**config.mk**
```make
export PLATFORM = ihp-sg13g2
export DESIGN_NAME = uart_word_tx
export DESIGN_NICKNAME = d
export VERILOG_FILES = /design/src/rtl/uart_word_tx.sv
export SDC_FILE = /design/constraint.sdc
export NUM_CORES = 1
export LEC_CHECK = 0
export ABC_AREA = 1
export BUFFER_PORTS_ARGS = -buffer_cell sg13g2_buf_2
export CAP_MARGIN = 20
export CORE_UTILIZATION = 45
export DETAILED_ROUTE_END_ITERATION = 8
export PLACE_DENSITY = 0.64
export SLEW_MARGIN = 5
export SYNTH_ARGS = -nofsm -noshare
export SYNTH_HDL_FRONTEND = slang
export SYNTH_SLANG_ARGS = --single-unit
```
**constraint.sdc**
```tcl
create_clock -name CLK -period 3.5 [get_ports CLK]
set_clock_uncertainty 0.05 [all_clocks]
set_input_delay 0.7 -clock CLK [delete_from_list [all_inputs] [get_ports CLK]]
set_output_delay 0.7 -clock CLK [all_outputs]
set_load 0.05 [all_outputs]
```
**src/rtl/uart_word_tx.sv**
```systemverilog
// Word-level UART transmitter: {ctrl,data} words are queued in a small FIFO and sent
// as NBYTES characters, least significant byte first, with optional parity and 1/2 stop bits.
module uart_word_tx #(
    parameter int CLKS_PER_BIT = 434,
    parameter int DATA_W       = 32,
    parameter int CTRL_W       = 2,
    parameter int FIFO_DEPTH   = 4,
    parameter int PARITY       = 0,
    parameter int STOP_BITS    = 1,
    localparam int LW          = $clog2(FIFO_DEPTH + 1),
    localparam int CTRL_PW     = (CTRL_W > 0) ? CTRL_W : 1
) (
    input  logic                CLK,
    input  logic                RST_N,
    input  logic                in_valid,
    output logic                in_ready,
    input  logic [DATA_W-1:0]   in_data,
    input  logic [CTRL_PW-1:0]  in_ctrl,
    output logic                TX,
    output logic                busy,
    output logic                word_done,
    output logic [LW-1:0]       fifo_level
);

    localparam int WORD_W    = DATA_W + CTRL_W;
    localparam int NBYTES    = (WORD_W + 7) / 8;
    localparam int SW        = NBYTES * 8;
    localparam int AW        = (FIFO_DEPTH > 1) ? $clog2(FIFO_DEPTH) : 1;
    localparam int BW        = (NBYTES > 1) ? $clog2(NBYTES) : 1;
    localparam int STOP_CLKS = STOP_BITS * CLKS_PER_BIT;
    localparam int CNT_W     = $clog2(STOP_CLKS + 1);

    typedef enum logic [2:0] {S_IDLE, S_START, S_DATA, S_PAR, S_STOP} state_t;

    logic [WORD_W-1:0] in_word;
    logic [WORD_W-1:0] mem_q [FIFO_DEPTH];
    logic [AW-1:0]     wr_ptr_q, wr_ptr_d;
    logic [AW-1:0]     rd_ptr_q, rd_ptr_d;
    logic [LW-1:0]     level_q, level_d;
    logic              rdy_q;
    logic              push, pop;

    state_t            state_q;
    logic [CNT_W-1:0]  cnt_q;
    logic [2:0]        bit_cnt_q;
    logic [2:0]        bit_nxt;
    logic [BW-1:0]     byte_cnt_q;
    logic [SW-1:0]     shreg_q;
    logic [7:0]        cur_byte;
    logic              par_bit;
    logic              tx_q, busy_q, done_q;

    generate
        if (CTRL_W > 0) begin : g_ctrl
            assign in_word = {in_ctrl, in_data};
        end else begin : g_noctrl
            assign in_word = in_data;
        end
    endgenerate

    // A word is popped only from IDLE, so a full FIFO never bypasses into the shifter.
    assign push = in_valid & rdy_q;
    assign pop  = (state_q == S_IDLE) && (level_q != '0);

    always_comb begin
        wr_ptr_d = wr_ptr_q;
        rd_ptr_d = rd_ptr_q;
        level_d  = level_q;
        if (push) wr_ptr_d = wr_ptr_q + 1'b1;
        if (pop)  rd_ptr_d = rd_ptr_q + 1'b1;
        if (push && !pop)      level_d = level_q + 1'b1;
        else if (!push && pop) level_d = level_q - 1'b1;
    end

    always_ff @(posedge CLK) begin
        if (push) mem_q[wr_ptr_q] <= in_word;
    end

    always_ff @(posedge CLK or negedge RST_N) begin
        if (!RST_N) begin
            wr_ptr_q <= '0;
            rd_ptr_q <= '0;
            level_q  <= '0;
            rdy_q    <= 1'b0;
        end else begin
            wr_ptr_q <= wr_ptr_d;
            rd_ptr_q <= rd_ptr_d;
            level_q  <= level_d;
            rdy_q    <= (level_d < LW'(FIFO_DEPTH));
        end
    end

    assign cur_byte = shreg_q[7:0];
    assign bit_nxt  = bit_cnt_q + 3'd1;
    assign par_bit  = (PARITY == 1) ? ^cur_byte : ~^cur_byte;

    // The baud counter restarts on every state or bit change; STOP counts all stop bits at once.
    always_ff @(posedge CLK or negedge RST_N) begin
        if (!RST_N) begin
            state_q    <= S_IDLE;
            cnt_q      <= '0;
            bit_cnt_q  <= '0;
            byte_cnt_q <= '0;
            shreg_q    <= '0;
            tx_q       <= 1'b1;
            busy_q     <= 1'b0;
            done_q     <= 1'b0;
        end else begin
            done_q <= 1'b0;
            case (state_q)
                S_IDLE: begin
                    if (level_q != '0) begin
                        shreg_q    <= SW'(mem_q[rd_ptr_q]);
                        byte_cnt_q <= '0;
                        cnt_q      <= '0;
                        tx_q       <= 1'b0;
                        busy_q     <= 1'b1;
                        state_q    <= S_START;
                    end
                end
                S_START: begin
                    if (cnt_q == CNT_W'(CLKS_PER_BIT - 1)) begin
                        cnt_q     <= '0;
                        bit_cnt_q <= '0;
                        tx_q      <= cur_byte[0];
                        state_q   <= S_DATA;
                    end else begin
                        cnt_q <= cnt_q + 1'b1;
                    end
                end
                S_DATA: begin
                    if (cnt_q == CNT_W'(CLKS_PER_BIT - 1)) begin
                        cnt_q <= '0;
                        if (bit_cnt_q == 3'd7) begin
                            if (PARITY != 0) begin
                                tx_q    <= par_bit;
                                state_q <= S_PAR;
                            end else begin
                                tx_q    <= 1'b1;
                                state_q <= S_STOP;
                            end
                        end else begin
                            bit_cnt_q <= bit_nxt;
                            tx_q      <= cur_byte[bit_nxt];
                        end
                    end else begin
                        cnt_q <= cnt_q + 1'b1;
                    end
                end
                S_PAR: begin
                    if (cnt_q == CNT_W'(CLKS_PER_BIT - 1)) begin
                        cnt_q   <= '0;
                        tx_q    <= 1'b1;
                        state_q <= S_STOP;
                    end else begin
                        cnt_q <= cnt_q + 1'b1;
                    end
                end
                S_STOP: begin
                    if (cnt_q == CNT_W'(STOP_CLKS - 1)) begin
                        cnt_q <= '0;
                        if (byte_cnt_q != BW'(NBYTES - 1)) begin
                            byte_cnt_q <= byte_cnt_q + 1'b1;
                            shreg_q    <= shreg_q >> 8;
                            tx_q       <= 1'b0;
                            state_q    <= S_START;
                        end else begin
                            tx_q    <= 1'b1;
                            busy_q  <= 1'b0;
                            done_q  <= 1'b1;
                            state_q <= S_IDLE;
                        end
                    end else begin
                        cnt_q <= cnt_q + 1'b1;
                    end
                end
                default: begin
                    tx_q    <= 1'b1;
                    busy_q  <= 1'b0;
                    state_q <= S_IDLE;
                end
            endcase
        end
    end

    assign in_ready   = rdy_q;
    assign TX         = tx_q;
    assign busy       = busy_q;
    assign word_done  = done_q;
    assign fifo_level = level_q;

endmodule

```
==> results of run 1 <==
## worst paths after layout
check | startpoint | cells after the start | endpoint
max reg2reg | cnt_q[0] | 10 | shreg_q[16]
min reg2reg | mem_q[2][9] | 2 | mem_q[2][9]
min in group asynchronous | RST_N | 1 | cnt_q[1]
min | mem_q[2][9] | 2 | mem_q[2][9]
max in group asynchronous | RST_N | 4 | shreg_q[19]
max | cnt_q[0] | 10 | shreg_q[16]
## stage by stage
| stage | cell area [um^2] | setup slack (ps) | utilization | std cells |
|---|---|---|---|---|
| 2_1_floorplan | 18300 | 1990 | - | 1241 |
| 3_3_place_gp | 18600 | 1530 | 0.494 | 1315 |
| 3_5_place_dp | 18600 | 1490 | 0.494 | 1315 |
| 4_1_cts | 20100 | 1590 | 0.535 | 1371 |
| 5_1_grt | 20100 | 1360 | 0.535 | 1371 |
| 6_report | 20100 | 1610 | 0.535 | 1371 |
## worst max-delay path, delay by kind of cell, from the launching register on
family	cells	cell delay, ps
buf+inv	4	660
flops	1	220
simple gates	5	720
compound gates	1	110
## area by class of cell
class / count / area share
sequential: 199 / 0.484
multi-input combinational: 706 / 0.299
clock buffer: 49 / 0.0747
timing repair buffer: 145 / 0.0561
tie: 136 / 0.0490
inverter: 129 / 0.0355
clock inverter: 7 / 0.00189
## cell usage in the layout, fill, tap and decap left out, types with 2 or more instances in the layout
| cell type | count |
|---|---|
| a21oi_1 | 81 |
| a22oi_1 | 2 |
| xnor2_1 | 5 |
| buf_2 | 43 |
| buf_8 | 33 |
| nor2b_1 | 5 |
| nand2_1 | 255 |
| inv_1 | 131 |
| nand2b_1 | 4 |
| and3_1 | 2 |
| buf_1 | 102 |
| buf_16 | 16 |
| nand4_1 | 2 |
| tiehi | 136 |
| nor3_2 | 2 |
| nand2_2 | 15 |
| nor2_2 | 5 |
| nand3_1 | 16 |
| dfrbpq_1 | 199 |
| o21ai_1 | 277 |
| nor2_1 | 20 |
| inv_2 | 4 |
| nor3_1 | 10 |
## power by group
part	switching (mW)	internal [mW]
Sequential	0.243	4.08
Clock	0.688	1.36
Combinational	0.672	0.412
## per-layer routing
layer   GRT usage  up-vias  part of all wire
Metal1          -     4131                 -
Metal2      0.184     3315              0.55
Metal3      0.118       80              0.44
Metal4   0.000488        0             0.017
Metal5          0        -                 0
## cell families after synthesis
kind of cell              Yosys count
AOI/OAI and AO/OA                 361
xor gates and xnor gates            6
buffers and inverters             200
DFF                               199
other                               1
and+or+nand+nor                   339
## flip-flops by register name (all words and copies together) (netlist names)
register / count
shreg_q: 34
cnt_q: 9
in_ready: 1
fifo_level: 3
word_done: 1
wr_ptr_q: 2
state_q: 3
byte_cnt_q: 3
TX: 1
busy: 1
bit_cnt_q: 3
mem_q: 136
rd_ptr_q: 2
==> results.toml, run 1 <==
[setup_path]
cp-end-kind = "flip-flop"
slowest_stage = "nand3_1"
critical_path_arrival_ps = 2080
crit_chain = "nand2_1 > nor2_1 > nand3_1 > nand2_1 > nand3_1 > buf_1 > buf_1 > buf_1 > buf_1 > o21ai_1"
crit_type = "flip-flop to flip-flop"
r2r_slack_ps = 1610
cpPeakStageDelay_ps = 260
crit_top_cell = "buf_1"
startpoint_type = "flip-flop"
worstPathRequired_ps = 3690
path_max_fanout = 8

[status]
outcome = "complete, but fails checks"
violations = "fanout limit"

[global_routing]
grt_pass1_wl_um = 47800
antenna_found_initial = 0
grt_max_degree = 17
groute.usage.overall = 0.0741
grt.overflow.total = 0
grt_pass1_vias = 7887

[layout]
multi_input_area_mm2 = 0.00602
ff_latch_area_mm2 = 0.00975
area_delta_synth_final_pct = 16.6
layout-drive-gt1-share = 0.0890
fin_nets = 1403
antennaDiodeCount = 0
fillCellCount = 2167

[cts]
clock_latency_ps = 370
cts_sinks = 199
cts_buffers = 49
cts-root-buf = "buf_8"
cts_resized = 0
postCtsSetupRepairBufs = 0
cts_max_path_buffers = 3
clk_pin_slew_ps = 30
htree_levels = 5
postCtsHoldBufs = 0
cts_tree = "built"

[synth]
synthMostInstantiatedCell = "o21ai_1"
synth_flop_cell = "dfrbpq_1"
syn-cell-area_mm2 = 0.0173
synthSimpleGateAreaFrac = 0.153
synth_comb_area_leader = "compound AO/OA/AOI/OAI gates"
synth.mux.area_fraction = 0
yosys-top-cells-count = "o21ai_1, nand2_1, dfrbpq_1, inv_1, a21oi_1"
synth_xor_xnor_area_share = 0.00504
ys_types = 30
ys_ff_latch = 199
synth_compound_area_frac = 0.190
syn_area_per_cell_um2 = 15.6
synth_seq_area_share = 0.564
synth_top_cell_by_area = "dfrbpq_1"
synthCells = 1106
synth_area_leaders = "dfrbpq_1, o21ai_1, nand2_1"
yosys.area.top_type_share = 0.564
yosysWarnings = 1

[pwr]
power.total_mw = 7.46
ir_drop_v = 0.0175
power_density_mw_per_mm2 = 370
p_leak_nw = 1190

[die]
core_mm2 = 0.0377
start_util = 0.459
die_w_um = 231
die_y_um = 231
dieArea_mm2 = 0.0533
io_pins = 44
taps = 0
rows = 51

[route]
ant_nets = 0
wl_um = 29100
dr.pass1.iters = 4
wl_metal3_um = 12700
wl_metal4_um = 505
via_count = 7526
drt_iter0_markers = 286
wl_per_cell_um = 21.2
viasPerCell = 5.49
drc = 0
metal2Wirelength_um = 15900

[sta]
drv_fanout = 1
whs_ps = 236
max_slew_margin = 0.891
finalCritPeriodShare = 0.540
slew_viol_final = 0
finalHoldViolations = 0
final-setup-viol-count = 0
tightest_slew_ps = 275
rsz0062_at_grt = "false"
post-route-min-period_ps = 1890
fmax_ghz = 0.529
fin_tns_setup_ps = 0

[run]
max_cap_violations = 0

[place]
dp_hpwl_um = 21800
portBuffers = 43
gp_congestion = 0.457

[hold_path]
hp-class = "flip-flop to flip-flop"
No activity file was read; power rests on OpenSTA's default activity.
==> inputs of run 2 (changes only) <==
==> constraint.sdc (replaced) <==
create_clock -name CLK -period 1.9 [get_ports CLK]
set_clock_uncertainty 0.05 [all_clocks]
set_input_delay 0.38 -clock CLK [delete_from_list [all_inputs] [get_ports CLK]]
set_output_delay 0.38 -clock CLK [all_outputs]
set_load 0.05 [all_outputs]
==> run 2 against run 1 <==
Effect of this change: highest routed layer unchanged; global-route usage fell by 0.27 points; critical path type unchanged; the flow still finishes with violations (fanout limit); cell count rose by 1.2%; setup slack got worse by 1200 ps; die area did not move; clock power rose by 83%; worst hold slack got worse by 61 ps; count of clock-buffer cells in the layout did not move; cell area rose by 0.87%; combinational power rose by 88%; largest cell class unchanged; non-clock buffer count rose by 17.
==> results.toml, run 2 (synthesis gave the netlist of run 1 again) <==
[status]
outcome = "complete, but fails checks"
violations = "fanout limit"

[setup_path]
r2r_end = "shreg_q[19]"
startpoint_type = "flip-flop"
cp-startpoint = "state_q[0]"
path_max_fanout = 8
r2r_slack_ps = 360
worstPathRequired_ps = 2090
crit_type = "flip-flop to flip-flop"
r2r-start = "state_q[0]"
critical_path_arrival_ps = 1730
cp-end-kind = "flip-flop"
rr_worst_depth = 10

[layout]
top_regs = "mem_q: 136 flops, shreg_q: 34 flops, cnt_q: 9 flops"
layout.cells.non_filler = 1388
layout-drive-gt1-share = 0.0973
mostFrequentLayoutCells = "o21ai_1, nand2_1, dfrbpq_1"
layout_commonest_cell = "o21ai_1"
top_register = "mem_q"
fin_util = 0.540
area_delta_synth_final_pct = 17.7
largest_reg_flops = 136
antennaDiodeCount = 0
fin_nets = 1420

[place]
portBuffers = 43
dp_hpwl_um = 21500
gp_congestion = 0.456
place_ws_ps = 396
dp.cells = 1332

[cts]
cts-root-buf = "buf_8"
htree_levels = 5
cts_resized = 0
clk_pin_slew_ps = 30
postCtsHoldBufs = 0
clock_latency_ps = 370
cts_max_path_buffers = 3
cts_tree = "built"
cts_sinks = 199
postCtsSetupRepairBufs = 0
cts_buffers = 49

[pwr]
power_density_mw_per_mm2 = 676
p_leak_nw = 1190
power.total_mw = 13.7
ir_drop_v = 0.0185

[sta]
finalHoldViolations = 0
rsz0062_at_grt = "false"
layout_setup_ws_ps = 363
tightest_slew_ps = 271
post-route-min-period_ps = 1540
fmax_ghz = 0.651
slew_viol_final = 0
final-setup-viol-count = 0
max_slew_margin = 0.892
finalCritPeriodShare = 0.809
drv_fanout = 1
fin_tns_setup_ps = 0

[global_routing]
antenna_found_initial = 0
grt_pass1_vias = 7704
grt_max_degree = 17
grt_pass1_wl_um = 46100
groute.usage.overall = 0.0714
grt.overflow.total = 0

[hold_path]
holdPathEnd = "wr_ptr_q[0]"
hp-class = "input pin to flip-flop"
hp-start = "in_valid"
hold_path_depth = 3

[die]
taps = 0
die_w_um = 231
core_mm2 = 0.0377
dieArea_mm2 = 0.0533
io_pins = 44
die_y_um = 231
rows = 51
start_util = 0.459

[route]
viasPerCell = 5.44
wl_um = 28300
drc = 0
drt_iter0_markers = 288
via_count = 7550
dr.pass1.iters = 4
ant_nets = 0
wl_per_cell_um = 20.4

[run]
max_cap_violations = 0
run 2: cell count changes in the layout (fill, tap and decap cells not counted):
cell / delta
buf_8: +2
buf_2: +11
buf_1: +4
run 2: critical path, stage by stage, from the launching register on:
cell,delay (ps)
dfrbpq_1,210
nor2_2,110
inv_2,50
nor2_2,110
nand2_2,140
nand3_1,70
buf_1,150
buf_1,180
buf_1,190
nand2_1,80
o21ai_1,50
run 2: worst max path at each step:
stage,cells after the start,slack (ps),end
6_report,10,360,shreg_q[19]
5_1_grt,10,170,shreg_q[21]
4_1_cts,9,360,shreg_q[27]
3_5_place_dp,9,400,shreg_q[19]
3_3_place_gp,7,430,mem_q[2][21]
2_1_floorplan,8,700,shreg_q[26]
run 2: area by class of cell:
class	count	area, um^2
multi-input combinational	706	6020
timing repair buffer	162	1310
fill	2160	17300
tie	136	987
sequential	199	9750
inverter	129	715
clock buffer	49	1500
clock inverter	7	38.1
run 2: where the power goes:
| part | switching [mW] | internal (mW) |
|---|---|---|
| combinational | 1.25 | 0.777 |
| clock | 1.25 | 2.51 |
| sequential | 0.428 | 7.51 |
run 2: metal layers:
layer / GRT usage / vias up / wire, um
Metal5: 0 / - / 0
Metal4: 0 / 0 / 228
Metal3: 0.112 / 44 / 12300
Metal2: 0.180 / 3333 / 15800
Metal1: - / 4173 / -
run 2: per-stage QoR:
stage	area, um^2	hold slack (ps)
CTS	20300	158
global placement	18800	227
detailed placement	18800	232
floorplan	18300	214
global route	20300	156
finish	20300	175
==> inputs of run 3 (changes only) <==
==> constraint.sdc (replaced) <==
create_clock -name CLK -period 1.59 [get_ports CLK]
set_clock_uncertainty 0.05 [all_clocks]
set_input_delay 0.318 -clock CLK [delete_from_list [all_inputs] [get_ports CLK]]
set_output_delay 0.318 -clock CLK [all_outputs]
set_load 0.05 [all_outputs]
==> run 3 against run 2 <==
Effect of this change: non-clock buffer count rose by 12; via count hardly changed; critical path depth fell by 1; core utilization up 0.46 points; largest power group unchanged; maximum frequency up 9.6%; the run still ends with fanout limit unresolved; clock power is 20% higher.
==> results.toml, run 3 (synthesis gave the netlist of run 1 again) <==
[status]
outcome = "complete, but fails checks"
violations = "fanout limit"

[die]
taps = 0
core_mm2 = 0.0377
dieArea_mm2 = 0.0533
start_util = 0.459
rows = 51
die_y_um = 231
die_w_um = 231
io_pins = 44

[cts]
cts-root-buf = "buf_8"
clock_latency_ps = 380
htree_levels = 5
clk_pin_slew_ps = 30
cts_buffers = 49
postCtsSetupRepairBufs = 0
cts_max_path_buffers = 3
cts_sinks = 199
postCtsHoldBufs = 0
cts_tree = "built"
cts_resized = 0

[sta]
finalCritPeriodShare = 0.882
post-route-min-period_ps = 1400
finalHoldViolations = 0
fmax_ghz = 0.713
drv_fanout = 1
max_slew_margin = 0.906
final-setup-viol-count = 0
rsz0062_at_grt = "false"
tightest_slew_ps = 236
fin_tns_setup_ps = 0
slew_viol_final = 0

[layout]
area_delta_synth_final_pct = 18.7
antennaDiodeCount = 0
fin_util = 0.544
mostFrequentLayoutCells = "o21ai_1, nand2_1, dfrbpq_1"
largest_reg_flops = 136
layout_commonest_cell = "o21ai_1"
top_regs = "mem_q: 136 flops, shreg_q: 34 flops, cnt_q: 9 flops"
layout-drive-gt1-share = 0.110
top_register = "mem_q"
fin_nets = 1432

[hold_path]
hp-class = "input pin to flip-flop"
hp-start = "in_valid"

[pwr]
ir_drop_v = 0.0164
p_leak_nw = 1180
power.total_mw = 16.5
power_density_mw_per_mm2 = 804

[route]
wl_um = 28900
wl_per_cell_um = 20.6
drt_iter0_markers = 287
drc = 0
wl_metal3_um = 12600
wl_metal4_um = 341
metal2Wirelength_um = 16000
viasPerCell = 5.40
via_count = 7557
dr.pass1.iters = 4
ant_nets = 0

[setup_path]
cp-end-kind = "flip-flop"
r2r-start = "state_q[0]"
startpoint_type = "flip-flop"
critical_path_arrival_ps = 1580
cp-startpoint = "state_q[0]"
worstPathRequired_ps = 1770
path_max_fanout = 8
crit_type = "flip-flop to flip-flop"

[global_routing]
grt_max_degree = 17
groute.usage.overall = 0.0724
grt.overflow.total = 0
antenna_found_initial = 0
grt_pass1_wl_um = 46400
grt_pass1_vias = 7650

[place]
portBuffers = 43
dp_hpwl_um = 21700
gp_congestion = 0.462

[run]
max_cap_violations = 0
## run 3: stage by stage
stage | hold slack, ps | instances | cell area (um^2) | worst slack [ps]
6_report | 123 | 1400 | 20500 | 188
2_1_floorplan | 214 | 1241 | 18300 | 388
3_5_place_dp | 228 | 1341 | 18900 | 116
5_1_grt | 82.7 | 1400 | 20500 | 21.2
3_3_place_gp | 227 | 1341 | 18900 | 175
4_1_cts | 108 | 1397 | 20500 | 58.3
## run 3: worst paths after layout
check / slack, ps / depth (start not counted) / endpoint
setup / recovery: 190 / 9 / shreg_q[24]
setup reg to reg: 190 / 9 / shreg_q[24]
max in group asynchronous: 960 / 3 / shreg_q[28]
hold reg to reg: 230 / 2 / cnt_q[3]
min in group asynchronous: 130 / 1 / cnt_q[4]
hold / removal: 120 / 3 / wr_ptr_q[0]
## run 3: report_power, final
part | total (mW) | internal [mW] | switching [mW]
clock | 4.52 | 3.00 | 1.51
combinational | 2.47 | 0.961 | 1.51
sequential | 9.50 | 8.98 | 0.521
## run 3: final cells by class
type	count	area [um^2]
inverter	129	715
timing repair buffer	174	1480
multi-input combinational	706	6020
fill	2159	17200
clock buffer	49	1500
tie	136	987
sequential	199	9750
clock inverter	7	38.1
## run 3: worst max-delay path: stages (launching register included)
cell,delay [ps]
dfrbpq_1,210
nor2_2,120
inv_2,60
nor2_2,120
inv_2,130
buf_1,170
buf_1,160
nand2_1,70
o21ai_1,60
o21ai_1,110
## run 3: layer usage
layer   share of wire  GRT usage  vias up
Metal1              -          -     4209
Metal2           0.55      0.177     3285
Metal3           0.44      0.118       63
Metal5              0          0        -
Metal4          0.012          0        0
